## src/rtl/noc_pkt_tx.sv

```systemverilog
// noc_pkt_tx: serialises READ/WRITE commands into byte packets on the NoC
// to-device link. A write-payload byte FIFO feeds the DATA phase.
//
// Packet on tod_ctl/tod_data: HDR(ctl=1, {alen,dlen,op}), DEST, SRC,
// 2^alen address bytes (LSB first), then 2^dlen payload bytes for WRITE.
// NOP (ctl=1, data=0) is driven while idle and during the inter-packet gap.
//
// Ports
//   clk, reset             clock, synchronous active-high reset
//   cmd_valid/cmd_ready    command handshake
//   cmd_op/alen/dlen       opcode (1=READ, 2=WRITE), log2 addr/data byte counts
//   cmd_dest/cmd_src       device IDs (00 and FF are illegal)
//   cmd_addr               64-bit address
//   wdat_valid/ready/wdat  payload byte stream into the FIFO
//   tod_ctl/tod_data       registered link outputs
//   busy                   packet in flight (HDR..DATA)
//   pkt_done               pulse with the last byte of a packet
//   cmd_err                pulse after an illegal command was dropped
module noc_pkt_tx #(
   parameter int FIFO_DEPTH = 128,
   parameter int NOP_GAP    = 1
) (
   input  logic        clk,
   input  logic        reset,
   input  logic        cmd_valid,
   output logic        cmd_ready,
   input  logic [2:0]  cmd_op,
   input  logic [1:0]  cmd_alen,
   input  logic [2:0]  cmd_dlen,
   input  logic [7:0]  cmd_dest,
   input  logic [7:0]  cmd_src,
   input  logic [63:0] cmd_addr,
   input  logic        wdat_valid,
   output logic        wdat_ready,
   input  logic [7:0]  wdat,
   output logic        tod_ctl,
   output logic [7:0]  tod_data,
   output logic        busy,
   output logic        pkt_done,
   output logic        cmd_err
);

   localparam int PW = $clog2(FIFO_DEPTH);
   localparam int CW = $clog2(FIFO_DEPTH + 1);

   localparam logic [2:0] S_IDLE = 3'd0;
   localparam logic [2:0] S_HDR  = 3'd1;
   localparam logic [2:0] S_DEST = 3'd2;
   localparam logic [2:0] S_SRC  = 3'd3;
   localparam logic [2:0] S_ADDR = 3'd4;
   localparam logic [2:0] S_DATA = 3'd5;
   localparam logic [2:0] S_GAP  = 3'd6;

   // Gap counter shares the 8-bit byte counter, so NOP_GAP is limited to 256.
   localparam logic [7:0] GAP_LAST = 8'(NOP_GAP - 1);

   typedef struct packed {
      logic [2:0]  op;
      logic [1:0]  alen;
      logic [2:0]  dlen;
      logic [7:0]  dest;
      logic [7:0]  src;
      logic [63:0] addr;
   } cmd_t;

   cmd_t cmd_in, cmd_q;

   logic [2:0]    state, nxt_state;
   logic [7:0]    cnt, nxt_cnt;
   logic [7:0]    alen_last, dlen_last;
   logic          is_write;
   logic          accept, legal;
   logic [CW:0]   need;

   logic          nxt_ctl, nxt_done, pop, push;
   logic [7:0]    nxt_data;

   logic [7:0]    fifo_mem [FIFO_DEPTH];
   logic [PW-1:0] rd_ptr, wr_ptr;
   logic [CW-1:0] fifo_count;

   assign cmd_in = {cmd_op, cmd_alen, cmd_dlen, cmd_dest, cmd_src, cmd_addr};

   // WRITE is only offered a ready once its whole payload is buffered, which
   // guarantees the DATA phase never pops an empty FIFO.
   assign need      = {{CW{1'b0}}, 1'b1} << cmd_dlen;
   assign cmd_ready = !reset && (state == S_IDLE) &&
                      ((cmd_op != 3'd2) || ({1'b0, fifo_count} >= need));
   assign accept    = cmd_valid && cmd_ready;
   assign legal     = ((cmd_op == 3'd1) || (cmd_op == 3'd2)) &&
                      (cmd_dest != 8'h00) && (cmd_dest != 8'hFF) &&
                      (cmd_src  != 8'h00) && (cmd_src  != 8'hFF);

   assign alen_last = (8'd1 << cmd_q.alen) - 8'd1;
   assign dlen_last = (8'd1 << cmd_q.dlen) - 8'd1;
   assign is_write  = (cmd_q.op == 3'd2);

   assign busy       = (state != S_IDLE) && (state != S_GAP);
   assign wdat_ready = (fifo_count < CW'(FIFO_DEPTH));
   assign push       = wdat_valid && wdat_ready;

   // state/cnt always describe the byte currently on the link
   always_comb begin
      nxt_state = state;
      nxt_cnt   = cnt;
      case (state)
         S_IDLE: if (accept && legal) nxt_state = S_HDR;
         S_HDR:  nxt_state = S_DEST;
         S_DEST: nxt_state = S_SRC;
         S_SRC: begin
            nxt_state = S_ADDR;
            nxt_cnt   = 8'd0;
         end
         S_ADDR: begin
            if (cnt != alen_last) begin
               nxt_cnt = cnt + 8'd1;
            end else if (is_write) begin
               nxt_state = S_DATA;
               nxt_cnt   = 8'd0;
            end else begin
               nxt_state = (NOP_GAP > 0) ? S_GAP : S_IDLE;
               nxt_cnt   = 8'd0;
            end
         end
         S_DATA: begin
            if (cnt != dlen_last) begin
               nxt_cnt = cnt + 8'd1;
            end else begin
               nxt_state = (NOP_GAP > 0) ? S_GAP : S_IDLE;
               nxt_cnt   = 8'd0;
            end
         end
         S_GAP: begin
            if (cnt == GAP_LAST) begin
               nxt_state = S_IDLE;
               nxt_cnt   = 8'd0;
            end else begin
               nxt_cnt = cnt + 8'd1;
            end
         end
         default: begin
            nxt_state = S_IDLE;
            nxt_cnt   = 8'd0;
         end
      endcase
   end

   // Link byte for the state being entered; registered on the same edge.
   // HDR is only entered from IDLE on acceptance, so it uses the live inputs.
   always_comb begin
      nxt_ctl  = 1'b1;
      nxt_data = 8'h00;
      nxt_done = 1'b0;
      pop      = 1'b0;
      case (nxt_state)
         S_HDR:  nxt_data = {cmd_in.alen, cmd_in.dlen, cmd_in.op};
         S_DEST: begin
            nxt_ctl  = 1'b0;
            nxt_data = cmd_q.dest;
         end
         S_SRC: begin
            nxt_ctl  = 1'b0;
            nxt_data = cmd_q.src;
         end
         S_ADDR: begin
            nxt_ctl  = 1'b0;
            nxt_data = cmd_q.addr[{nxt_cnt[2:0], 3'b000} +: 8];
            nxt_done = !is_write && (nxt_cnt == alen_last);
         end
         S_DATA: begin
            nxt_ctl  = 1'b0;
            nxt_data = fifo_mem[rd_ptr];
            nxt_done = (nxt_cnt == dlen_last);
            pop      = 1'b1;
         end
         default: ;
      endcase
   end

   always_ff @(posedge clk) begin
      if (reset) begin
         state      <= S_IDLE;
         cnt        <= 8'd0;
         cmd_q      <= '0;
         tod_ctl    <= 1'b1;
         tod_data   <= 8'h00;
         pkt_done   <= 1'b0;
         cmd_err    <= 1'b0;
         rd_ptr     <= '0;
         wr_ptr     <= '0;
         fifo_count <= '0;
      end else begin
         state    <= nxt_state;
         cnt      <= nxt_cnt;
         tod_ctl  <= nxt_ctl;
         tod_data <= nxt_data;
         pkt_done <= nxt_done;
         cmd_err  <= accept && !legal;
         if (accept) cmd_q <= cmd_in;
         if (push) wr_ptr <= (wr_ptr == PW'(FIFO_DEPTH - 1)) ? '0 : wr_ptr + 1'b1;
         if (pop)  rd_ptr <= (rd_ptr == PW'(FIFO_DEPTH - 1)) ? '0 : rd_ptr + 1'b1;
         case ({push, pop})
            2'b10:   fifo_count <= fifo_count + 1'b1;
            2'b01:   fifo_count <= fifo_count - 1'b1;
            default: ;
         endcase
      end
   end

   // storage needs no reset; pointers define what is valid
   always_ff @(posedge clk) begin
      if (push) fifo_mem[wr_ptr] <= wdat;
   end

endmodule

```

## config.mk

```make
export PLATFORM = asap7
export DESIGN_NAME = noc_pkt_tx
export DESIGN_NICKNAME = d
export VERILOG_FILES = /design/src/rtl/noc_pkt_tx.sv
export SDC_FILE = /design/constraint.sdc
export NUM_CORES = 1
export LEC_CHECK = 0
export ABC_AREA = 1
export BUFFER_PORTS_ARGS = -buffer_cell BUFx2_ASAP7_75t_R
export CAP_MARGIN = 5
export CORE_UTILIZATION = 60
export CORNER = BC
export DETAILED_ROUTE_END_ITERATION = 7
export PLACE_DENSITY_LB_ADDON = 0.15
export SETUP_SLACK_MARGIN = 40.0
export SLEW_MARGIN = 15
export SYNTH_ARGS = -nofsm -noshare
export SYNTH_HDL_FRONTEND = slang
export SYNTH_SLANG_ARGS = --single-unit
```

## constraint.sdc

```tcl
# times in ps, capacitances in fF
create_clock -name clk -period 390 [get_ports clk]
set_input_delay 19.5 -clock clk [delete_from_list [all_inputs] [get_ports clk]]
set_output_delay 19.5 -clock clk [all_outputs]
set_load 5 [all_outputs]
```

## asap7_excerpts/config.mk

```make
# From asap7/config.mk (excerpt)
# The design's config.mk overrides what is set with ?=.
export DONT_USE_CELLS          = *x1p*_ASAP7* *xp*_ASAP7*
export DONT_USE_CELLS          += SDF* ICG*
export IO_PLACER_H             ?= M4
export IO_PLACER_V             ?= M5
export MIN_ROUTING_LAYER       ?= M2
export MIN_CLK_ROUTING_LAYER   ?= M4
export MAX_ROUTING_LAYER       ?= M7
```

## asap7_excerpts/tech.lef

```lef
# From asap7/lef/asap7_tech_1x_201209.lef (excerpt)
LAYER M1
  TYPE ROUTING ;
  DIRECTION VERTICAL ;
  PITCH 0.036 ;
  WIDTH 0.018 ;
END M1
LAYER M2
  TYPE ROUTING ;
  DIRECTION HORIZONTAL ;
  WIDTH 0.018 ;
  PITCH 0.045 0.036 ;
END M2
LAYER M3
  TYPE ROUTING ;
  DIRECTION VERTICAL ;
  PITCH 0.036 ;
  WIDTH 0.018 ;
END M3
LAYER M4
  TYPE ROUTING ;
  DIRECTION HORIZONTAL ;
  PITCH 0.048 ;
  WIDTH 0.024 ;
END M4
LAYER M5
  TYPE ROUTING ;
  DIRECTION VERTICAL ;
  PITCH 0.048 ;
  WIDTH 0.024 ;
END M5
LAYER M6
  TYPE ROUTING ;
  DIRECTION HORIZONTAL ;
  PITCH 0.064 ;
  WIDTH 0.032 ;
END M6
LAYER M7
  TYPE ROUTING ;
  DIRECTION VERTICAL ;
  PITCH 0.064 ;
  WIDTH 0.032 ;
  TYPE ROUTING ;
  DIRECTION VERTICAL ;
END M7
# From asap7/lef/asap7sc7p5t_28_R_1x_220121a.lef (excerpt)
SITE asap7sc7p5t
  CLASS CORE ;
  SIZE 0.054 BY 0.270 ;
END asap7sc7p5t
```

## asap7_excerpts/setRC.tcl

```tcl
# From asap7/setRC.tcl (excerpt)
# Resistance in kohm and capacitance in fF, per um of wire. Final timing uses extracted values instead.
set_layer_rc -layer M2 -resistance 4.62311E-02 -capacitance 1.84542E-01
set_layer_rc -layer M3 -resistance 3.63251E-02 -capacitance 1.53955E-01
set_layer_rc -layer M4 -resistance 2.03083E-02 -capacitance 1.89434E-01
set_layer_rc -layer M5 -resistance 1.93005E-02 -capacitance 1.71593E-01
set_layer_rc -layer M6 -resistance 1.18619E-02 -capacitance 1.76146E-01
set_layer_rc -layer M7 -resistance 1.25311E-02 -capacitance 1.47030E-01
set_wire_rc -signal -resistance 3.23151E-02 -capacitance 1.73323E-01
set_wire_rc -clock -resistance 5.13971E-02 -capacitance 1.44549E-01
```

## asap7_excerpts/cells.lib

```liberty
/* Parts of the Liberty data used for synthesis and timing (excerpt, values as in the source). It
   holds, for a selection of cell families, the type with the most instances after synthesis. Some
   cells of the worst setup path after synthesis are included. Some of that path's arcs have their
   delay table, in full. Where several tables fit an arc's edges, the slowest sets its delay; tables
   that set no delay on this path are left out. Units and nominal conditions, the same in each file,
   are given once. Other cells, attributes and tables are omitted. */
/* asap7/lib/NLDM/asap7sc7p5t_AO_RVT_FF_nldm_211120.lib.gz */
library (asap7sc7p5t_AO_RVT_FF_nldm_211120) {
  delay_model : table_lookup;
  capacitive_load_unit (1,ff);
  leakage_power_unit : "1pW";
  time_unit : "1ps";
  voltage_unit : "1V";
  input_threshold_pct_fall : 50;
  input_threshold_pct_rise : 50;
  nom_temperature : 0;
  nom_voltage : 0.77;
  output_threshold_pct_fall : 50;
  output_threshold_pct_rise : 50;
  slew_lower_threshold_pct_fall : 10;
  slew_lower_threshold_pct_rise : 10;
  slew_upper_threshold_pct_fall : 90;
  slew_upper_threshold_pct_rise : 90;
  operating_conditions (PVT_0P77V_0C) {
    process : 1;
    temperature : 0;
    voltage : 0.77;
  }
  cell (AO21x1_ASAP7_75t_R) {
    area : 0.08748;
    leakage_power () {
      value : 82.0151;
    }
    pin (Y) {
      direction : output;
      function : "(A1 * A2) + (B)";
      max_capacitance : 46.08;
    }
    pin (A1) {
      direction : input;
      capacitance : 0.620008;
    }
    pin (A2) {
      direction : input;
      capacitance : 0.634173;
    }
    pin (B) {
      direction : input;
      capacitance : 0.634463;
    }
  }
}
/* asap7/lib/NLDM/asap7sc7p5t_SIMPLE_RVT_FF_nldm_211120.lib.gz */
library (asap7sc7p5t_SIMPLE_RVT_FF_nldm_250407) {
  lu_table_template (delay_template_7x7) {
    variable_1 : input_net_transition;
    variable_2 : total_output_net_capacitance;
  }
  cell (FAx1_ASAP7_75t_R) {
    area : 0.20412;
    pin (CON) {
      direction : output;
      function : "(!A * !B) + (!A * !CI) + (!B * !CI)";
      max_capacitance : 46.08;
      timing () {
        related_pin : "B";
        timing_sense : negative_unate;
        timing_type : combinational;
        when : "(!A * CI)";
        cell_rise (delay_template_7x7) {
          index_1 ("5, 10, 20, 40, 80, 160, 320");
          index_2 ("0.72, 1.44, 2.88, 5.76, 11.52, 23.04, 46.08");
          values ( \
            "14.9759, 18.8182, 26.2972, 41.0202, 70.279, 128.663, 245.347", \
            "16.3148, 20.2073, 27.7432, 42.5337, 71.8352, 130.242, 246.927", \
            "19.2649, 23.1567, 30.7468, 45.6211, 74.9843, 133.427, 250.156", \
            "24.4961, 29.095, 36.9912, 51.918, 81.3386, 139.82, 256.619", \
            "31.6941, 37.6216, 47.7828, 64.6741, 94.174, 152.795, 269.568", \
            "41.9526, 49.5705, 62.6041, 84.5851, 119.745, 178.89, 295.66", \
            "57.4258, 66.7997, 83.5005, 111.883, 157.553, 229.452, 348.176" \
          );
        }
      }
    }
    pin (SN) {
      direction : output;
      function : "(A * B * !CI) + (A * !B * CI) + (!A * B * CI) + (!A * !B * !CI)";
      max_capacitance : 46.08;
    }
    pin (A) {
      direction : input;
      capacitance : 2.04328;
    }
    pin (B) {
      direction : input;
      capacitance : 2.24198;
    }
    pin (CI) {
      direction : input;
      capacitance : 1.65129;
    }
  }
  cell (NAND2x1_ASAP7_75t_R) {
    area : 0.08748;
    cell_leakage_power : 73.0228;
    leakage_power () {
      value : 73.0228;
    }
    pin (Y) {
      direction : output;
      function : "(!A) + (!B)";
      max_capacitance : 46.08;
      timing () {
        related_pin : "B";
        timing_sense : negative_unate;
        timing_type : combinational;
        cell_rise (delay_template_7x7) {
          index_1 ("5, 10, 20, 40, 80, 160, 320");
          index_2 ("0.72, 1.44, 2.88, 5.76, 11.52, 23.04, 46.08");
          values ( \
            "6.22961, 8.31209, 12.2772, 19.9626, 35.14, 65.3641, 125.764", \
            "7.80387, 9.91639, 13.8902, 21.6295, 36.8554, 67.1283, 127.512", \
            "10.0462, 12.84, 17.2648, 25.0184, 40.2995, 70.6058, 131.058", \
            "13.3297, 16.99, 22.7989, 31.8865, 47.2529, 77.6117, 138.115", \
            "18.2496, 23.0692, 30.6842, 42.7136, 61.0688, 91.7357, 152.261", \
            "25.8527, 32.0535, 42.1948, 58.0262, 82.2779, 119.461, 180.477", \
            "38.1517, 46.3585, 59.5284, 80.5217, 112.785, 161.697, 236.168" \
          );
        }
      }
    }
    pin (A) {
      direction : input;
      capacitance : 1.07898;
    }
    pin (B) {
      direction : input;
      capacitance : 1.08055;
    }
  }
}
/* asap7/lib/NLDM/asap7sc7p5t_SEQ_RVT_FF_nldm_220123.lib */
library (asap7sc7p5t_SEQ_RVT_FF_nldm_220123) {
  cell (DFFHQNx1_ASAP7_75t_R) {
    area : 0.2916;
    leakage_power () {
      value : 150.698;
    }
    pin (QN) {
      direction : output;
      function : "IQN";
      max_capacitance : 46.08;
    }
    pin (CLK) {
      direction : input;
      capacitance : 0.52201;
    }
    pin (D) {
      direction : input;
      capacitance : 0.62135;
    }
    ff (IQN,IQNN) {
      clocked_on : "CLK";
      next_state : "!D";
    }
  }
}
```

-- Cells and area after synthesis, for the excerpt's cell types
- cells by type (library cell ; number ; total area (µm²)):
    AO21x1 ; 1250 ; 109.350
    DFFHQNx1 ; 1163 ; 339.131
    NAND2x1 ; 993 ; 86.868
    FAx1 ; 2 ; 0.408
    types not in the excerpt (35) ; 3227 ; 288.640
    total ; 6635 ; 824.397

-- Cell delays on the worst setup path before layout
OpenSTA, ideal clock, no wires.
- path type: register to register
- clock arrival at the launching flip-flop: 0.0 ps
- arc by arc (library cell ; arc ; transitions ; input transition (ps) ; fanout ; load capacitance (fF) ; cell delay (ps)):
    DFFHQNx1 ; CLK to QN ; rise to fall ; 0.0 ; 5 ; 5.04 ; 46.7
    NAND2x1 ; A to Y ; fall to rise ; 34.8 ; 5 ; 5.13 ; 29.8
    NAND2x1 ; B to Y ; rise to fall ; 39.8 ; 1 ; 1.34 ; 11.8
    NAND3x1 ; B to Y ; fall to rise ; 15.6 ; 2 ; 2.29 ; 17.1
    NOR2x1 ; A to Y ; rise to fall ; 24.5 ; 2 ; 3.97 ; 20.7
    NAND3x2 ; A to Y ; fall to rise ; 26.6 ; 3 ; 4.70 ; 18.7
    AOI21x1 ; A1 to Y ; rise to fall ; 29.5 ; 6 ; 5.62 ; 23.4
    BUFx6f ; A to Y ; fall to fall ; 32.9 ; 11 ; 11.93 ; 24.0
    FAx1 ; CI to CON ; fall to rise ; 14.3 ; 2 ; 1.33 ; 19.5
    INVx1 ; A to Y ; rise to fall ; 32.5 ; 2 ; 2.88 ; 17.1
    FAx1 ; B to CON ; fall to rise ; 21.2 ; 3 ; 2.93 ; 31.4
    AOI21x1 ; B to Y ; rise to fall ; 48.9 ; 2 ; 1.26 ; 13.2
    OA21x2 ; B to Y ; fall to fall ; 17.4 ; 2 ; 2.17 ; 17.5
    NAND2x1 ; B to Y ; fall to rise ; 10.5 ; 1 ; 1.10 ; 9.1
    NOR2x1 ; B to Y ; rise to fall ; 12.4 ; 2 ; 2.08 ; 11.3
    INVx1 ; A to Y ; fall to rise ; 16.7 ; 1 ; 1.09 ; 9.4
    AOI21x1 ; A2 to Y ; rise to fall ; 11.3 ; 1 ; 1.22 ; 8.2
    OAI21x1 ; A1 to Y ; fall to rise ; 11.8 ; 1 ; 1.09 ; 10.6
    AOI21x1 ; A2 to Y ; rise to fall ; 13.5 ; 1 ; 0.62 ; 7.1
- arrival: 346.6 ps
- data required time: 378.5 ps
- slack: 31.9 ps

==> qor.txt <==
Clk pin slew, worst setup/hold paths: 16 ps
asr flop ratio synth: 0
HPWL after DPL: 11600 um
CP arrival: 423 ps
Post-Place Cells: 6661
Max Freq: 2.84 GHz
maxcap violations: 0
largest net degree at the start of global routing: 129
CTS buffer count: 59
peak supply drop: 6590 uV
DRC: 0
H-tree level count: 2
Adder-Cell Fraction of Synth Area: 0.000495
Synth top area share: 0.411
Tcrit/Tclk final: 0.904
Final setup viols: 0
maximum clock insertion buffer count: 3
leakage: 641 nW
final core area utilization: 0.649
RSZ-0062 raised after global routing: no
Primary FF master, synth: DFFHQNx1
antenna viol nets, final: 0
number of port buffers: 113
Routed Wire Length: 20200 um
# clock sinks: 1163
worst slew pin tran: 254 ps
I/O pin total: 114
pre-CTS WS: 39.5 ps
Total GRT Usage: 0.153
Row Count: 136
area delta synth->final: 6.88%
crit-path max FO: 33
1st-pass router iterations: 4
Core ar.: 0.00136 sq mm
DR vias/cell: 8.21
global-route congestion overflow total: 0
CP startpoint kind: register
Final Max Tran Viols: 0
setup slack after layout: 37.5 ps
Slew headroom: 0.206
Warnings, synthesis: 1
TNS Setup: 0 ps
Netlist cell types: 39
PwrDens: 10000 mW/mm^2
Min Clock Period, post-route: 352 ps
WHS: 5.42 ps
DRT iter0 DRCs: 1453
Pwr Total: 8.83 mW
Synth Instances: 6635
top cells by count, synth: 1250 x AO21x1, 1163 x DFFHQNx1, 993 x NAND2x1
register area share after synthesis: 0.411
Antenna diodes: 0
Final Cell Area: 881 sq um
Clock Latency Late Sink: 90 ps
WP data required: 460 ps
vias in the first global route: 51418
die extent in y: 39.1 um
via count: 59786
Starting Density: 0.607
post-synthesis xor/xnor area fraction: 0.00592
simple-gate share of the synthesized area: 0.195
Synth area leader: DFFHQNx1
Compound-Gate Fraction of Synth Area: 0.314
WL/cell: 2.77 um
global-route wire length before repair: 29800 um
Die Span X: 39.1 um
GP Congestion: 0.586
clk root buf: BUFx8
nets@finish: 6990
Worst setup EP type: register
DIE AREA: 0.00153 sq mm
outcome: complete, no violations
most frequent cell after synthesis: AO21x1
CP Class: reg2reg
final std cells w/o fill: 7278
clk_skew: 11.5 ps
Syn Std Cell Area: 824 sq um
total placed instance area: 816 sq um
layout cell share with drive strength beyond 1: 0.296
Hold Crit Class: in2reg
syn_nets: 6737
Area contributors post-synth: DFFHQNx1 41%, AO21x1 13%, OA21x2 12%
post-synthesis register bit count: 1163
largest family of logic cells by synthesized area: compound AO/OA/AOI/OAI gates
CTS tree: done
Final Hold Violating Endpoints: 0
Post-Synthesis Mean Instance Area: 0.124 sq um
-- flip-flops by register name, indices dropped and copies added (netlist names), 3 cells and up, named ones only --
name and flops:
fifo_mem 1024, cmd_q 88, cnt 8, fifo_count 8
tod_data 8, rd_ptr 7, wr_ptr 7, state 3
-- critical path, cell delays in order, from the launching register on --
cell and delay, ps:
DFFHQNx3 54, BUFx6f 18, INVx4 26, BUFx6f 31, AO21x1 25, AO21x1 16
AO21x1 16, AO21x1 19, AO21x1 21, AO21x1 20, NAND2x1 17, AOI21x1 16
AOI21x1 12
-- worst paths after layout --
kind,depth (start not counted),to,slack (ps),startpoint
worst max-delay path,12,tod_data[3]$_SDFF_PP0_,38,register
worst min-delay path,4,fifo_mem[35][1]$_DFFE_PP_,5,wdat[1]
worst max register to register,12,tod_data[3]$_SDFF_PP0_,38,register
worst min register to register,2,register,44,rd_ptr[6]$_SDFFE_PP0P_
-- cells in the final DEF, fill, tap and decap left out, types with 4 or more instances in the layout --
master	n
AO21x1	1249
DFFHQNx1	1154
NAND2x1	992
OA21x2	985
BUFx2	622
NOR2x1	546
INVx1	458
AOI21x1	161
OAI21x1	128
AND2x2	92
AND3x1	75
BUFx3	70
OA211x2	62
BUFx16f	55
BUFx6f	43
NOR3x1	38
XOR2x2	23
AO32x1	22
INVx2	16
OAI22x1	16
NAND3x1	13
INVx3	12
AOI211x1	11
BUFx12	11
BUFx4f	9
BUFx24	9
AND4x1	6
DFFHQNx2	6
NAND2x2	5
OA22x2	5
BUFx8	5
OR4x1	4
-- report_power, final --
part / internal (mW) / switching, mW / leakage (nW)
Combinational: 0.324 / 0.362 / 450
Sequential: 4.61 / 0.0611 / 165
Clock: 1.83 / 1.64 / 25.7
Total: 6.77 / 2.06 / 641
-- layer usage --
metal / wire length (um) / GRT usage / vias to the layer above
M3: 9950 / 0.319 / 4156
M5: 366 / 0.0190 / 4
M4: 2420 / 0.0316 / 311
M6: 9 / 0 / 0
M1: - / - / 22358
M2: 7430 / 0.374 / 32957
M7: 0 / 0 / -
-- cell families (layout without fill, tap and decap cells) --
group | Yosys count | in the layout
compound gates | 2641 | 2641
xor+xnor | 30 | 30
fa+ha+maj | 2 | 2
buf+inv | 1017 | 1319
flops | 1163 | 1163
simple gates | 1782 | 1782
-- what timing repair did --
| item | 4_1_cts | 5_1_grt |
|---|---|---|
| endpoints found under the setup margin | 4 | 10 |
| hold buffers | 495 | 0 |
| gates cloned | 0 | 1 |
| resized for setup | 2 | 17 |
| pin swaps | 0 | 13 |
| endpoints found under the hold margin | 396 | 0 |
| setup buffers | 0 | 10 |
-- layout make-up --
type | count | area, sq um
clock buffer | 98 | 25.0
clock inverter | 12 | 1.71
fill | 6883 | 477
inverter | 480 | 21.4
multi-input combinational | 4455 | 424
sequential | 1163 | 339
tap | 341 | 9.94
timing repair buffer | 729 | 59.4
Power figures use the tool's default switching activity.
